## src/rtl/sys1_clk_pkg.sv

```systemverilog
// rtl/sys1_clk_pkg.sv - shared types and defaults for the System 1 reset/clock-enable block
// Purpose: state encoding for the lock-qualification FSM and default divider constants.
// Ports: none (package).
package sys1_clk_pkg;

  typedef enum logic [1:0] {
    WAIT_LOCK = 2'd0,
    HOLD      = 2'd1,
    RUN       = 2'd2
  } sys1_state_t;

  // 93.068170 MHz / 6.5 = 14.318180 MHz, so two 14M enables per 13 clk_sys cycles
  localparam int DEF_DIV_PERIOD = 13;
  localparam int DEF_HALF_PHASE = 7;
  localparam int DEF_CPU_DIV    = 4;

  function automatic int max_int(input int a, input int b);
    return (a > b) ? a : b;
  endfunction

endpackage

```

## src/rtl/sys1_sync_bit.sv

```systemverilog
// rtl/sys1_sync_bit.sv - multi-flop synchronizer for a single asynchronous bit
// Purpose: brings an asynchronous level into the clk domain with STAGES cycles of latency.
// Ports:
//   clk  in  1  destination clock
//   rst  in  1  synchronous active-high reset, clears the chain to 0
//   d    in  1  asynchronous input level
//   q    out 1  synchronized level (last chain stage)
module sys1_sync_bit #(
  parameter int STAGES = 2
) (
  input  logic clk,
  input  logic rst,
  input  logic d,
  output logic q
);

  logic [STAGES-1:0] chain;

  always_ff @(posedge clk) begin
    if (rst) begin
      chain <= '0;
    end else begin
      chain <= {chain[STAGES-2:0], d};
    end
  end

  assign q = chain[STAGES-1];

endmodule

```

## src/rtl/sys1_reset_cen_gen.sv

```systemverilog
// rtl/sys1_reset_cen_gen.sv - PLL-lock qualified core reset and 14M/7M/1.79M clock enables
// Purpose: qualifies pll_locked, holds core_reset for RESET_HOLD cycles after lock is stable,
//   then derives all System 1 clock enables from one phase counter on clk_sys.
// Ports:
//   clk_sys     in   1  93.068 MHz clock
//   rst         in   1  synchronous active-high reset
//   pll_locked  in   1  PLL lock flag, asynchronous to clk_sys
//   cen_hold    in   1  pause request; gates enables without disturbing phase
//   core_reset  out  1  synchronous active-high reset to the core
//   cen_14m     out  1  14.318 MHz enable
//   cen_7m      out  1  7.159 MHz enable, phase 0
//   cen_7m_b    out  1  7.159 MHz enable, phase HALF_PHASE
//   cen_1m79    out  1  1.79 MHz enable, on every CPU_DIV-th cen_7m
//   running     out  1  high while in RUN
//   lock_drops  out  8  saturating count of lock losses seen in RUN
module sys1_reset_cen_gen
  import sys1_clk_pkg::*;
#(
  parameter int SYNC_STAGES = 2,
  parameter int LOCK_STABLE = 1024,
  parameter int RESET_HOLD  = 4096,
  parameter int DIV_PERIOD  = DEF_DIV_PERIOD,
  parameter int HALF_PHASE  = DEF_HALF_PHASE,
  parameter int CPU_DIV     = DEF_CPU_DIV
) (
  input  logic       clk_sys,
  input  logic       rst,
  input  logic       pll_locked,
  input  logic       cen_hold,
  output logic       core_reset,
  output logic       cen_14m,
  output logic       cen_7m,
  output logic       cen_7m_b,
  output logic       cen_1m79,
  output logic       running,
  output logic [7:0] lock_drops
);

  localparam int CNT_RAW = $clog2(max_int(LOCK_STABLE, RESET_HOLD));
  localparam int CNT_W   = (CNT_RAW < 1) ? 1 : CNT_RAW;
  localparam int CPU_W   = (CPU_DIV > 1) ? $clog2(CPU_DIV) : 1;

  localparam logic [CNT_W-1:0] LOCK_LAST = CNT_W'(LOCK_STABLE - 1);
  localparam logic [CNT_W-1:0] HOLD_LAST = CNT_W'(RESET_HOLD - 1);
  localparam logic [3:0]       PH_LAST   = 4'(DIV_PERIOD - 1);
  localparam logic [3:0]       PH_HALF   = 4'(HALF_PHASE);
  localparam logic [CPU_W-1:0] CPU_LAST  = CPU_W'(CPU_DIV - 1);

  logic lk;

  sys1_sync_bit #(
    .STAGES(SYNC_STAGES)
  ) u_lock_sync (
    .clk(clk_sys),
    .rst(rst),
    .d  (pll_locked),
    .q  (lk)
  );

  sys1_state_t      state_q, state_d;
  logic [CNT_W-1:0] cnt_q, cnt_d;
  logic [3:0]       ph_q, ph_d;
  logic [CPU_W-1:0] cpu_q, cpu_d;
  logic [7:0]       drops_q, drops_d;
  logic             hold_q;
  logic             en;

  always_ff @(posedge clk_sys) begin
    if (rst) begin
      state_q <= WAIT_LOCK;
      cnt_q   <= '0;
      ph_q    <= '0;
      cpu_q   <= '0;
      drops_q <= '0;
      hold_q  <= 1'b0;
    end else begin
      state_q <= state_d;
      cnt_q   <= cnt_d;
      ph_q    <= ph_d;
      cpu_q   <= cpu_d;
      drops_q <= drops_d;
      hold_q  <= cen_hold;
    end
  end

  always_comb begin
    state_d = state_q;
    cnt_d   = cnt_q;
    drops_d = drops_q;
    ph_d    = '0;
    cpu_d   = '0;

    case (state_q)
      WAIT_LOCK: begin
        if (!lk) begin
          cnt_d = '0;
        end else if (cnt_q == LOCK_LAST) begin
          state_d = HOLD;
          cnt_d   = '0;
        end else begin
          cnt_d = cnt_q + 1'b1;
        end
      end
      HOLD: begin
        if (!lk) begin
          state_d = WAIT_LOCK;
          cnt_d   = '0;
        end else if (cnt_q == HOLD_LAST) begin
          state_d = RUN;
          cnt_d   = '0;
        end else begin
          cnt_d = cnt_q + 1'b1;
        end
      end
      RUN: begin
        if (!lk) begin
          state_d = WAIT_LOCK;
          cnt_d   = '0;
          if (drops_q != 8'hFF) begin
            drops_d = drops_q + 8'd1;
          end
        end
      end
      default: begin
        state_d = WAIT_LOCK;
        cnt_d   = '0;
      end
    endcase

    // Phase and CPU divider only advance while staying in RUN, so they are zero in
    // the first RUN cycle and return to zero the moment RUN is left.
    if (state_q == RUN && state_d == RUN) begin
      ph_d  = (ph_q == PH_LAST) ? 4'd0 : ph_q + 4'd1;
      cpu_d = cpu_q;
      if (ph_q == 4'd0) begin
        cpu_d = (cpu_q == CPU_LAST) ? '0 : cpu_q + 1'b1;
      end
    end
  end

  // Outputs decode registered state only; cen_hold acts through hold_q, never directly.
  assign running    = (state_q == RUN);
  assign core_reset = ~running;
  assign en         = running & ~hold_q;
  assign cen_7m     = en & (ph_q == 4'd0);
  assign cen_7m_b   = en & (ph_q == PH_HALF);
  assign cen_14m    = cen_7m | cen_7m_b;
  assign cen_1m79   = cen_7m & (cpu_q == '0);
  assign lock_drops = drops_q;

endmodule
```

## config.mk

```make
export PLATFORM = asap7
export DESIGN_NAME = sys1_reset_cen_gen
export DESIGN_NICKNAME = d
export VERILOG_FILES = /design/src/rtl/sys1_clk_pkg.sv /design/src/rtl/sys1_sync_bit.sv /design/src/rtl/sys1_reset_cen_gen.sv
export SDC_FILE = /design/constraint.sdc
export NUM_CORES = 1
export LEC_CHECK = 0
export BUFFER_PORTS_ARGS = -buffer_cell BUFx2_ASAP7_75t_R
export CAP_MARGIN = 20
export CORE_MARGIN = 1
export CORE_UTILIZATION = 35
export CORNER = BC
export DETAILED_ROUTE_END_ITERATION = 10
export PLACE_DENSITY_LB_ADDON = 0.05
export SYNTH_ARGS = -nofsm -noshare
export SYNTH_HDL_FRONTEND = slang
export SYNTH_SLANG_ARGS = --single-unit
```

## constraint.sdc

```tcl
# times in ps, capacitances in fF
create_clock -name clk_sys -period 220 [get_ports clk_sys]
set_input_delay 44 -clock clk_sys [delete_from_list [all_inputs] [get_ports clk_sys]]
set_output_delay 44 -clock clk_sys [all_outputs]
set_load 2 [all_outputs]
```

Word-level counts from Yosys, hierarchy flattened
Index checks and enable logic that the tools add are counted.
{ "word_totals": {"reg_bits": 31, "input_bits": 4, "out_inout_bits": 14} }
{ "classes": {"addsub": 4, "eq_ne": 10, "mux": 13, "bitwise": 9, "n_reduce_logical": 7} }
{ "op_table": {"columns": ["operator", "n"], "rows": [
  ["two-way mux 12 bit", 5],
  ["one-hot mux 12 bit (3 select lines)", 1],
  ["adder 12 x 1 -> 12 bit, second input constant", 1],
  ["== test 12 x 10 -> 1 bit, second input constant", 1],
  ["== test 12 bit, second input constant", 1],
  ["two-way mux 2 bit", 6],
  ["adder 8 x 1 -> 8 bit, second input constant", 1],
  ["inequality test 8 bit, second input constant", 1],
  ["== test 2 bit, second input constant", 3],
  ["one-hot mux 2 bit (3 select lines)", 1],
  ["adder 4 x 1 -> 4 bit, second input constant", 1],
  ["bitwise AND 1 bit", 4],
  ["== test 4 x 3 -> 1 bit, second input constant", 1],
  ["== test 4 bit, second input constant", 1],
  ["zero test 2 bit", 2],
  ["zero test 4 bit", 1],
  ["NOT 1 bit", 4],
  ["AND reduction 3 bit", 1],
  ["OR reduction 3 bit", 1],
  ["adder 2 x 1 -> 2 bit, second input constant", 1],
  ["== test 2 x 1 -> 1 bit, second input constant", 1],
  ["inequality test 2 bit, second input constant", 1],
  ["OR reduction 2 bit", 1],
  ["logical AND 1 bit", 1],
  ["bitwise OR 1 bit", 1]
]} }

Depth between registers and ports, before layout
Gate-level depths: netlist of run 1.
{ "logic_depth": {"depth_word": 8, "mapped_depth": 6, "ltp_nobuf": 5} }

Cells and area by module
A second synthesis of run 1 with hierarchy kept.
{ "unflattened": {"hier_cells": 163, "area_unflattened_um2": 21.199} }
{ "by_module_without_submodules": {"columns": ["module", "instances", "cells_each", "area_each_um2", "seq_area_each_um2"], "rows": [
  ["sys1_reset_cen_gen", 1, 157, 20.281, 8.456],
  ["sys1_sync_bit", 1, 6, 0.919, 0.583]
]} }

Worst setup path after synthesis of run 1
OpenSTA, ideal clock, no wires.
{ "synth_path": {"path_type": "register -> register", "from": "reg cnt_q[3]", "to": "reg state_q[1]", "setup_ps": 14.3, "arrival_time_ps": 171.2, "t_required_ps": 205.7, "path_slack_ps": 34.5, "stages_incl_launch_ff": 7, "n_path_buf": 1, "path_cell_list": "DFFHQNx1 > OR4x1 > BUFx6f > OR3x1 > OR3x2 > OR4x1 > OAI21x1"} }
{ "synth_between": {"elab_chain_cells": 4, "elab_cells_between_ends": 7, "cone_classes": "eq/ne (2); mux (5)"} }
{ "synth_rtl": {"columns": ["item", "line_no", "rtl"], "rows": [
  ["start, declared", "sys1_reset_cen_gen.sv:61", "logic [CNT_W-1:0] cnt_q, cnt_d;"],
  ["start signal, assigned", "sys1_reset_cen_gen.sv:78", "cnt_q <= cnt_d;"],
  ["== test 12 bit / == test 12 x 10 -> 1 bit (equally long branches)", "sys1_reset_cen_gen.sv:108, sys1_reset_cen_gen.sv:97", null],
  ["two-way mux 2 bit, on equally long branches", "sys1_reset_cen_gen.sv:108, sys1_reset_cen_gen.sv:97", null],
  ["two-way mux 2 bit, on equally long branches", "sys1_reset_cen_gen.sv:105, sys1_reset_cen_gen.sv:95", null],
  ["one-hot mux 2 bit (3 select lines) (*)", "sys1_reset_cen_gen.sv:93", "case (state_q)"],
  ["end signal, assigned", "sys1_reset_cen_gen.sv:77", "state_q <= state_d;"],
  ["end, declared", "sys1_reset_cen_gen.sv:60", "sys1_state_t state_q, state_d;"]
]} }
Mark *: on every way between the ends. The rest lies on a longest branch, timed or not.
A chain may end at the register's enable or synchronous reset.

Final worst setup path of run 1
{ "layout_path": {"from": "reg ph_q[2]", "to": "out cen_1m79"} }
{ "layout_between": {"elab_chain_cells": 3} }
{ "layout_rtl": {"columns": ["item", "line_no", "rtl"], "rows": [
  ["start, declared", "sys1_reset_cen_gen.sv:62", "logic [3:0] ph_q, ph_d;"],
  ["start signal, assigned", "sys1_reset_cen_gen.sv:79", "ph_q <= ph_d;"],
  ["zero test 4 bit", "sys1_reset_cen_gen.sv:145", "assign cen_7m = en & (ph_q == 4'd0);"],
  ["bitwise AND 1 bit", "sys1_reset_cen_gen.sv:145", null],
  ["bitwise AND 1 bit", "sys1_reset_cen_gen.sv:148", "assign cen_1m79 = cen_7m & (cpu_q == '0);"],
  ["end, declared", "sys1_reset_cen_gen.sv:34", "output logic cen_1m79,"]
]} }
Every way passes these cells.

==> key figures, run 1 <==
Yosys
  • Post-synthesis async set-or-reset flop share: 0%
  • Syn_nets: 188
  • Sequential fraction of the synthesis area: 38.70%
  • Synth top area share: 38.70%
  • YS warnings: 1
  • Post-synth top area cell: DFFHQNx1
  • Syn Area/Cell: 0.1269 um2
  • Post-synthesis register bit count: 31
  • Main area contributors after synthesis: DFFHQNx1 39%, AND3x1 6.4%, AND2x2 5.2%
  • Post-synth design cell area: 23.36 um2
  • Post-Syn Instances: 184
  • Synth cell types: 28
  • Top FF cell, synth: DFFHQNx1

Floorplan
  • Core ar.: 63.42 um2
  • Starting density of the core: 36.83%
  • Die H: 10.17 um
  • Die Area: 103.4 um2
  • Die width: 10.17 um
  • I/O pin total: 18
  • Row count: 29

Global route
  • Gr ovfl total: 0
  • Total GRT Usage: 5.392%
  • Global-route wire length before repair: 702 um
  • Vias in the first global route: 1641
  • Largest net degree at the start of global routing: 14

Placed design
  • Dpl ws: 29.44 ps
  • Dpl hpwl: 306.7 um
  • Final GP Congestion: 0.5244
  • Placed inst area: 26.14 um2
  • Post-Place Cells: 258
  • Port Buffer Count: 17

STA
  • Min Tclk post-route: 216.0 ps
  • Fmax: 4629 MHz
  • Hold Violations, Final: 0
  • Final Cycle Share: 98.20%
  • Slew Limit Fails: 0
  • Setup TNS: 0 ps
  • Final setup margin: 3.970 ps
  • Slew margin rel.: 84.28%
  • Clock Skews: 3.283 ps
  • Worst-Margin Slew: 50.30 ps
  • RSZ-0062 raised after global routing: true
  • Setup-failing EPs final: 0

Clock tree
  • Clock-pin slew on the worst setup and hold paths: 22 ps
  • CTS root buf: BUFx2
  • Clk sinks: 31
  • TritonCTS clock tree: built
  • TritonCTS Buffers: 5
  • H-tree depth: 2
  • Skew-Pair Late Insertion Delay: 37 ps
  • Clock Path Buffers: 2

Critical path
  • R2r setup slk: 27 ps
  • Setup CP Type: register to output port
  • R2r worst-path depth: 5
  • CP endpoint kind: output port
  • Worst R2R Start: cnt_q[3]
  • Critical Path RT: 176 ps
  • Crit-path max FO: 4
  • Crit path DAT: 172 ps
  • Startpoint types: register
  • Worst R2R End: cnt_q[11]

Detailed routing
  • Final antenna-violating net count: 0
  • Via count: 1663
  • Initial detailed-routing violation count: 23
  • Detailed Route WL: 422 um
  • DRC: 0
  • WL/cell: 1.540 um
  • Drt pass-1 iters: 2
  • DR vias/cell: 6.069

Pwr
  • Pwr Density: 13320 nW/um2
  • P_leak: 18.81 nW
  • VDD IR max: 2776 uV
  • Design Power: 0.0003701 W

Cells and area
  • Area Growth Syn to Fin: 18.98%
  • # diodes: 0
  • Nets: 219
  • Layout fillers: 369
  • Fin area: 27.79 um2
  • Share of layout cells above drive strength 1: 40.28%
  • Fin cells: 274

Hold path
  • Hold Crit Start: cen_hold
  • Hold path depth: 2
  • Hold crit path type: input pin to register
  • WHS Endpoint: hold_q

Run status
  • Status: complete, no violations

Flow run
  • Maxcap violations: 0
per-layer routing:
metal / track usage [%] / routed length (um) / up-vias
M1: - / - / 689
M4: 1.934 / 27 / 14
M5: 2.141 / 14 / 0
M7: 0 / 0 / -
M6: 0 / 0 / 0
M2: 10.79 / 171 / 907
M3: 11.33 / 209 / 53
final cells by class:
type                       instances  area, um2  share of cell area (%)
tap                               58      1.691                   6.086
sequential                        31      9.083                   32.69
multi-input combinational        123      12.82                   46.12
timing repair buffer              30      2.406                   8.657
clock buffer                       8     0.7436                   2.676
inverter                          24      1.050                   3.778
flip-flops by register name, summed over array words and instances (netlist names):
signal	flops
hold_q	1
cnt_q	12
state_q	2
ph_q	4
u_lock_sync.chain	2
lock_drops	8
cpu_q	2
cells by family (layout without fill, tap and decap cells):
kind of cell / Yosys count / after routing / share of synthesized area [%]
simple gates: 79 / 79 / 32.15
flops: 31 / 31 / 38.70
xor+xnor: 8 / 8 / 5.493
compound gates: 36 / 36 / 16.67
buf+inv: 30 / 62 / 6.991
cell usage after synthesis, types with 3 or more instances:
| master | count |
|---|---|
| BUFx2 | 4 |
| INVx1 | 24 |
| AO21x1 | 11 |
| OR3x1 | 6 |
| AND3x1 | 17 |
| OR4x1 | 4 |
| AND2x2 | 14 |
| XNOR2x2 | 7 |
| DFFHQNx1 | 31 |
| OR5x1 | 3 |
| OR2x2 | 3 |
| OR4x2 | 3 |
| AOI21x1 | 8 |
| NOR2x1 | 11 |
| AND4x1 | 5 |
| NAND2x1 | 6 |
| OA21x2 | 11 |
where the power goes:
group          switching (W)  leakage (nW)  internal [W]
clock network      0.0000732         0.533     0.0000726
registers        0.000000974          5.24      0.000212
logic             0.00000728          13.0    0.00000437
how the worst max path moves through the flow:
| stage | start | to | slack, ps |
|---|---|---|---|
| floorplan | cnt_q[3] | state_q[1] | 34 |
| global placement | lock_drops[2] | lock_drops[1] | 31 |
| detailed placement | lock_drops[2] | lock_drops[1] | 29 |
| CTS | ph_q[0] | cen_1m79 | 0.2 |
| global route | ph_q[2] | cen_14m | -2 |
| finish | ph_q[2] | cen_1m79 | 4 |
placed cells by master, fill, tap and decap left out, types with 3 or more instances in the layout:
cell type and n:
OR4x1 4, XNOR2x2 7, AND3x1 16, AND4x1 4
AND2x2 14, NOR2x1 11, BUFx2 22, INVx1 24
DFFHQNx2 3, OA21x2 11, OR4x2 3, OR2x2 3
AOI21x1 8, AO21x1 11, NAND2x1 6, OR3x1 6
BUFx3 15, DFFHQNx1 28, OR5x1 3
per-stage QoR:
stage	util, %	hold slack, ps
after floorplan	-	32.61
after global placement	41.22	33.13
after detailed placement	41.22	33.16
after CTS	43.03	14.65
after global routing	43.82	13.37
final	43.82	16.16
critical path: stages, from the launching register on:
cell	delay, ps
DFFHQNx2	47
AND4x2	32
AND3x4	23
AND3x1	18
BUFx3	14
repair_timing:
action | CTS | global route
hold buffers | 0 | 0
gates cloned | 0 | 0
resized for setup | 4 | 3
setup buffers | 4 | 4
pin swaps | 1 | 4
endpoints found under the setup margin | 2 | 2
Note: power is estimated with default switching activity, not from simulation.
==> run 2, diff against run 1 <==
--- a/config.mk
+++ b/config.mk
@@ -11,7 +11,7 @@
 export CORE_UTILIZATION = 35
 export CORNER = BC
 export DETAILED_ROUTE_END_ITERATION = 10
-export PLACE_DENSITY_LB_ADDON = 0.05
+export PLACE_DENSITY = 0.61
 export SYNTH_ARGS = -nofsm -noshare
 export SYNTH_HDL_FRONTEND = slang
 export SYNTH_SLANG_ARGS = --single-unit
==> run 2 against run 1 <==
  * Non-clock buffer count shrank 1
  * Combinational power shrank 6%
  * Hold slack lost 1.8 ps
  * First-iteration DRC count grew 61%
  * Critical path type unchanged
==> key figures, run 2 (same netlist as run 1, synthesis figures left out) <==
Clock tree
  • TritonCTS Buffers: 5 (unchanged)
  • TritonCTS clock tree: built
  • Clk sinks: 31 (unchanged)
  • Clock Path Buffers: 2 (unchanged)
  • H-tree depth: 2 (unchanged)
  • CTS root buf: BUFx2
  • Skew-Pair Late Insertion Delay: 38 ps (about the same)
  • Clock-pin slew on the worst setup and hold paths: 25 ps (+3 ps)

Floorplan
  • I/O pin total: 18 (unchanged)
  • Die width: 10.17 um (unchanged)
  • Starting density of the core: 36.83% (unchanged)
  • Row count: 29 (unchanged)
  • Die Area: 103.4 um2 (unchanged)
  • Die H: 10.17 um (unchanged)
  • Core ar.: 63.42 um2 (unchanged)

Cells and area
  • Share of layout cells above drive strength 1: 40.00% (-0.28 points)
  • Total area of sequential cells: 9.098 um2 (+0.16%)
  • Commonest non-fill, non-tap cell in the layout: DFFHQNx1
  • Area Growth Syn to Fin: 21.29%
  • # diodes: 0 (unchanged)
  • Layout fillers: 330 (-11%)
  • Fin cells: 273 (-0.36%)
  • Area taken by multi-input logic gates: 12.70 um2 (-0.91%)
  • Finished Core Util: 44.67% (+0.85 points)
  • Commonest cells after routing, fill and taps aside: 27 x DFFHQNx1, 24 x INVx1, 20 x BUFx2
  • Number of flip-flops in the largest register: 12 (unchanged)
  • Nets: 218 (-0.46%)
  • Largest reg by FF count: cnt_q

STA
  • Hold Violations, Final: 0 (unchanged)
  • Final setup margin: 4.696 ps (+0.7257 ps)
  • Setup-failing EPs final: 0 (unchanged)
  • Fmax: 4645 MHz (+0.34%)
  • Slew Limit Fails: 0 (unchanged)
  • Setup TNS: 0 ps (unchanged)
  • Worst-Margin Slew: 49.47 ps (-0.8249 ps)
  • Clock Skews: 3.344 ps (+0.06121 ps)
  • Slew margin rel.: 84.54% (+0.26 points)
  • Min Tclk post-route: 215.3 ps (-0.7257 ps)
  • RSZ-0062 raised after global routing: true
  • Final Cycle Share: 97.87% (-0.33 points)

Hold path
  • Hold crit path type: input pin to register

Critical path
  • Critical path, cell by cell: OR3x1, INVx1, AND4x1, OR2x2, BUFx3
  • Crit-path max FO: 4 (unchanged)
  • Startpoint types: register
  • Crit path DAT: 171 ps (about the same)
  • Setup CP Type: register to output port
  • Critical path's slowest cell: DFFHQNx2
  • Critical Path RT: 176 ps (about the same)
  • CP endpoint kind: output port
  • Slowest cell delay on critical path: 50 ps (+3 ps)

Detailed routing
  • DRC: 0 (unchanged)
  • Detailed Route WL: 385 um (-8.8%)
  • Via count: 1607 (-3.4%)
  • Drt pass-1 iters: 4 (+2)
  • DR vias/cell: 5.886 (-3.0%)
  • Final antenna-violating net count: 0 (unchanged)
  • WL/cell: 1.410 um (-8.4%)
  • Initial detailed-routing violation count: 37 (+61%)

Global route
  • Global-route wire length before repair: 623 um (-11%)
  • Vias in the first global route: 1470 (-10%)
  • Largest net degree at the start of global routing: 14 (unchanged)
  • Gr ovfl total: 0 (unchanged)
  • Total GRT Usage: 4.803% (-0.59 points)

Pwr
  • VDD IR max: 6152 uV (+120%)
  • Design Power: 0.0004865 W (+31%)
  • Pwr Density: 17170 nW/um2 (+29%)
  • P_leak: 19.52 nW (+3.8%)

Placed design
  • Port Buffer Count: 17 (unchanged)
  • Dpl ws: 22.68 ps (-6.757 ps)
  • Final GP Congestion: 0.5284 (+0.76%)
  • Dpl hpwl: 274.6 um (-10%)
  • Post-Place Cells: 256 (-0.78%)

Flow run
  • Maxcap violations: 0 (unchanged)

Run status
  • Status: complete, no violations
[run 2: timing repair]
action / 4_1_cts / 5_1_grt
pin swaps: 2 / 1
setup buffers: 6 / 3
endpoints found under the hold margin: 0 / 0
hold buffers: 0 / 0
endpoints found under the setup margin: 2 / 2
resized for setup: 6 / 1
[run 2: layout make-up]
class / count / share of cell area, %
sequential: 31 / 32.12
multi-input combinational: 123 / 44.83
inverter: 24 / 3.706
clock buffer: 8 / 5.198
tap: 58 / 5.970
timing repair buffer: 29 / 8.183
[run 2: where the power goes]
part / switching, W / leakage, nW / internal (W)
logic: 0.00000702 / 12.9 / 0.00000392
clock network: 0.0000816 / 1.36 / 0.000181
registers: 0.000000904 / 5.29 / 0.000212
[run 2: critical path, delay by kind of cell (launching register included)]
kind / cells / cell delay (ps)
and+or+nand+nor: 3 / 64
buffers and inverters: 2 / 20
DFF: 1 / 50
[run 2: through the flow]
stage | hold slack [ps] | cell area (um2)
5_1_grt | 11.12 | 28.33
6_report | 14.39 | 28.33
3_5_place_dp | 33.48 | 25.97
4_1_cts | 13.44 | 28.05
3_3_place_gp | 33.66 | 25.97
2_1_floorplan | 32.61 | 23.36
[run 2: path summary, 6_finish.rpt]
| kind | from | to | slack [ps] | depth (start not counted) |
|---|---|---|---|---|
| worst max-delay path | ph_q[2] | cen_14m | 5 | 5 |
| worst max register to register | cnt_q[3] | cnt_q[11] | 16 | 5 |
| worst min register to register | u_lock_sync.chain[0] | u_lock_sync.chain[1] | 34 | 1 |
| worst min-delay path | pll_locked | u_lock_sync.chain[0] | 14 | 2 |
[run 2: routing by layer]
metal  GRT usage (%)  wire (um)
M2             11.03        171
M6                 0          0
M5             2.183         13
M4             1.813         26
M7                 0          0
M3             8.607        174
==> run 3, diff against run 2 <==
==> constraint.sdc (replaced) <==
# times in ps, capacitances in fF
create_clock -name clk_sys -period 220 [get_ports clk_sys]
set_input_delay 22 -clock clk_sys [delete_from_list [all_inputs] [get_ports clk_sys]]
set_output_delay 22 -clock clk_sys [all_outputs]
set_load 2 [all_outputs]
==> run 3 against run 2 <==
  * Non-clock buffer count is 7 lower
  * Power down 27%
  * Routed wire length down 5.5%
  * Flip-flop and latch count is the same
  * Clock-buffer cell count stayed put
  * Sequential share of layout area is 1.6 points higher
  * Maximum frequency grew 2.2%
  * Cell area down 5.5%
  * Critical path depth decreased by 1
  * Worst setup slack better by 4.7 ps
  * Final cell count decreased by 2.6%
  * Global-route usage decreased by 0.13 points
  * Largest cell class unchanged
  * Largest power group is now registers
==> key figures, run 3 (same netlist as run 1, synthesis figures left out) <==
Floorplan
  • Row count: 29 (unchanged)
  • Die Area: 103.4 um2 (unchanged)
  • I/O pin total: 18 (unchanged)
  • Core ar.: 63.42 um2 (unchanged)
  • Starting density of the core: 36.83% (unchanged)
  • Die width: 10.17 um (unchanged)
  • Die H: 10.17 um (unchanged)

Clock tree
  • Hold buffers post-CTS: 2 (+2)
  • Clock-pin slew on the worst setup and hold paths: 22 ps (-3 ps)
  • H-tree depth: 2 (unchanged)
  • Postcts setup bufs: 0 (-6)
  • TritonCTS Buffers: 5 (unchanged)
  • CTS resizes: 0 (-6)
  • Clock Path Buffers: 2 (unchanged)
  • Skew-Pair Late Insertion Delay: 37 ps (about the same)
  • Clk sinks: 31 (unchanged)
  • TritonCTS clock tree: built
  • CTS root buf: BUFx2

Pwr
  • P_leak: 16.97 nW (-13%)
  • P_sw: 0.00008119 W (-9.4%)
  • VDD IR max: 2400 uV (-61%)
  • Sw frac: 22.84% (+4.4 points)
  • Internal: 0.0002743 W (-31%)
  • Comb pwr share: 3.3% (+1.0 points)
  • Pwr Density: 13270 nW/um2 (-23%)
  • Clock power share: 36.9% (-17 points)
  • Seq pwr share: 59.8% (+16 points)

Detailed routing
  • Initial detailed-routing violation count: 25 (-32%)
  • Detailed Route WL: 364 um (-5.5%)
  • DRC: 0 (unchanged)
  • WL/cell: 1.368 um (-3.0%)
  • Via count: 1544 (-3.9%)
  • Final antenna-violating net count: 0 (unchanged)
  • Drt pass-1 iters: 3 (-1)
  • DR vias/cell: 5.805 (-1.4%)

STA
  • Fmax: 4747 MHz (+2.2%)
  • Final setup margin: 9.351 ps (+4.655 ps)
  • Hold Violations, Final: 0 (unchanged)
  • Min Tclk post-route: 210.6 ps (-4.655 ps)
  • Final Cycle Share: 95.75% (-2.1 points)
  • Slew Limit Fails: 0 (unchanged)
  • RSZ-0062 raised after global routing: false
  • Setup TNS: 0 ps (unchanged)
  • Setup-failing EPs final: 0 (unchanged)
  • Clock Skews: 3.247 ps (-0.09723 ps)
  • Worst-Margin Slew: 52.38 ps (+2.907 ps)
  • Slew margin rel.: 83.63% (-0.91 points)

Cells and area
  • Fin area: 26.78 um2 (-5.5%)
  • Commonest non-fill, non-tap cell in the layout: DFFHQNx1
  • # diodes: 0 (unchanged)
  • Layout fillers: 332 (+0.61%)
  • Largest reg by FF count: cnt_q
  • Commonest cells after routing, fill and taps aside: 31 x DFFHQNx1, 25 x BUFx2, 24 x INVx1
  • Share of layout cells above drive strength 1: 35.58% (-4.4 points)
  • Nets: 211 (-3.2%)
  • Area Growth Syn to Fin: 14.67%
  • Number of flip-flops in the largest register: 12 (unchanged)

Placed design
  • Final GP Congestion: 0.5081 (-3.8%)
  • Dpl hpwl: 277.2 um (+0.95%)
  • Placed inst area: 25.97 um2 (unchanged)
  • Port Buffer Count: 17 (unchanged)
  • Dpl ws: 30.80 ps (+8.118 ps)

Critical path
  • Critical Path RT: 198 ps (+22 ps)
  • Critical path's most frequent cell: AND3x1
  • CP endpoint kind: output port
  • Critical path, cell by cell: AND4x1, AND3x1, AND3x1, BUFx2
  • Crit-path max FO: 7 (+3)
  • Critical path origin: ph_q[1]
  • Crit path DAT: 189 ps (+17 ps)
  • Critical path's slowest cell: DFFHQNx1
  • Worst R2R Start: cnt_q[0]
  • Top delay family on crit path: simple AND/OR/NAND/NOR gates
  • Setup CP Type: register to output port
  • Crit path buffers/inverters: 1 (-1)
  • Startpoint types: register
  • Slowest cell delay on critical path: 57 ps (+8 ps)

Global route
  • Vias in the first global route: 1485 (+1.0%)
  • Global-route wire length before repair: 618 um (-0.80%)
  • Total GRT Usage: 4.669% (-0.13 points)
  • Largest net degree at the start of global routing: 14 (unchanged)
  • Gr ovfl total: 0 (unchanged)

Flow run
  • Maxcap violations: 0 (unchanged)

Hold path
  • Hold Crit Start: rst
  • Hold crit path type: input pin to register

Run status
  • Status: complete, no violations
run 3: per-layer routing:
metal / up-vias / track usage, % / routed length [um]
M1: 673 / - / -
M2: 804 / 10.72 / 161
M3: 52 / 8.607 / 168
M4: 15 / 2.135 / 24
M5: 0 / 1.427 / 10
M6: 0 / 0 / 0
M7: - / 0 / 0
run 3: path summary, 6_finish.rpt:
check	endpoint	slack, ps	cells after the start
max	cen_1m79	9	4
min	cnt_q[3]	6	2
max reg2reg	cnt_q[11]	26	5
min reg2reg	u_lock_sync.chain[1]	34	1
run 3: power by group through the flow:
stage                     clock (W)  sequential [W]  combinational, W
after floorplan                   0        0.000221        0.00000908
after global placement            0        0.000221         0.0000111
after detailed placement          0        0.000221         0.0000111
after CTS                  0.000134        0.000213         0.0000118
after global routing       0.000140        0.000213         0.0000124
final                      0.000131        0.000213         0.0000117
run 3: cell type report:
type / instances / area (um2) / area share (%)
clock buffer: 8 / 0.6707 / 2.504
inverter: 24 / 1.050 / 3.919
multi-input combinational: 123 / 12.68 / 47.36
sequential: 31 / 9.040 / 33.75
tap: 58 / 1.691 / 6.315
timing repair buffer: 22 / 1.648 / 6.151
run 3: per-stage QoR:
step / total power, W / hold slack [ps] / std cells / utilization [%]
after floorplan: 0.0002302 / 24.15 / 184 / -
after global placement: 0.0002323 / 33.88 / 256 / 40.94
after detailed placement: 0.0002323 / 33.89 / 256 / 40.94
after CTS: 0.0003583 / 4.233 / 266 / 42.23
after global routing: 0.0003648 / 4.648 / 266 / 42.23
final: 0.0003555 / 5.633 / 266 / 42.23
run 3: worst reg2reg max path, delay by kind of cell (launching register included):
kind / cells / stage delay (ps)
and+or+nand+nor: 3 / 101
buffers and inverters: 1 / 22
DFF: 1 / 48
AOI/OAI and AO/OA: 1 / 11
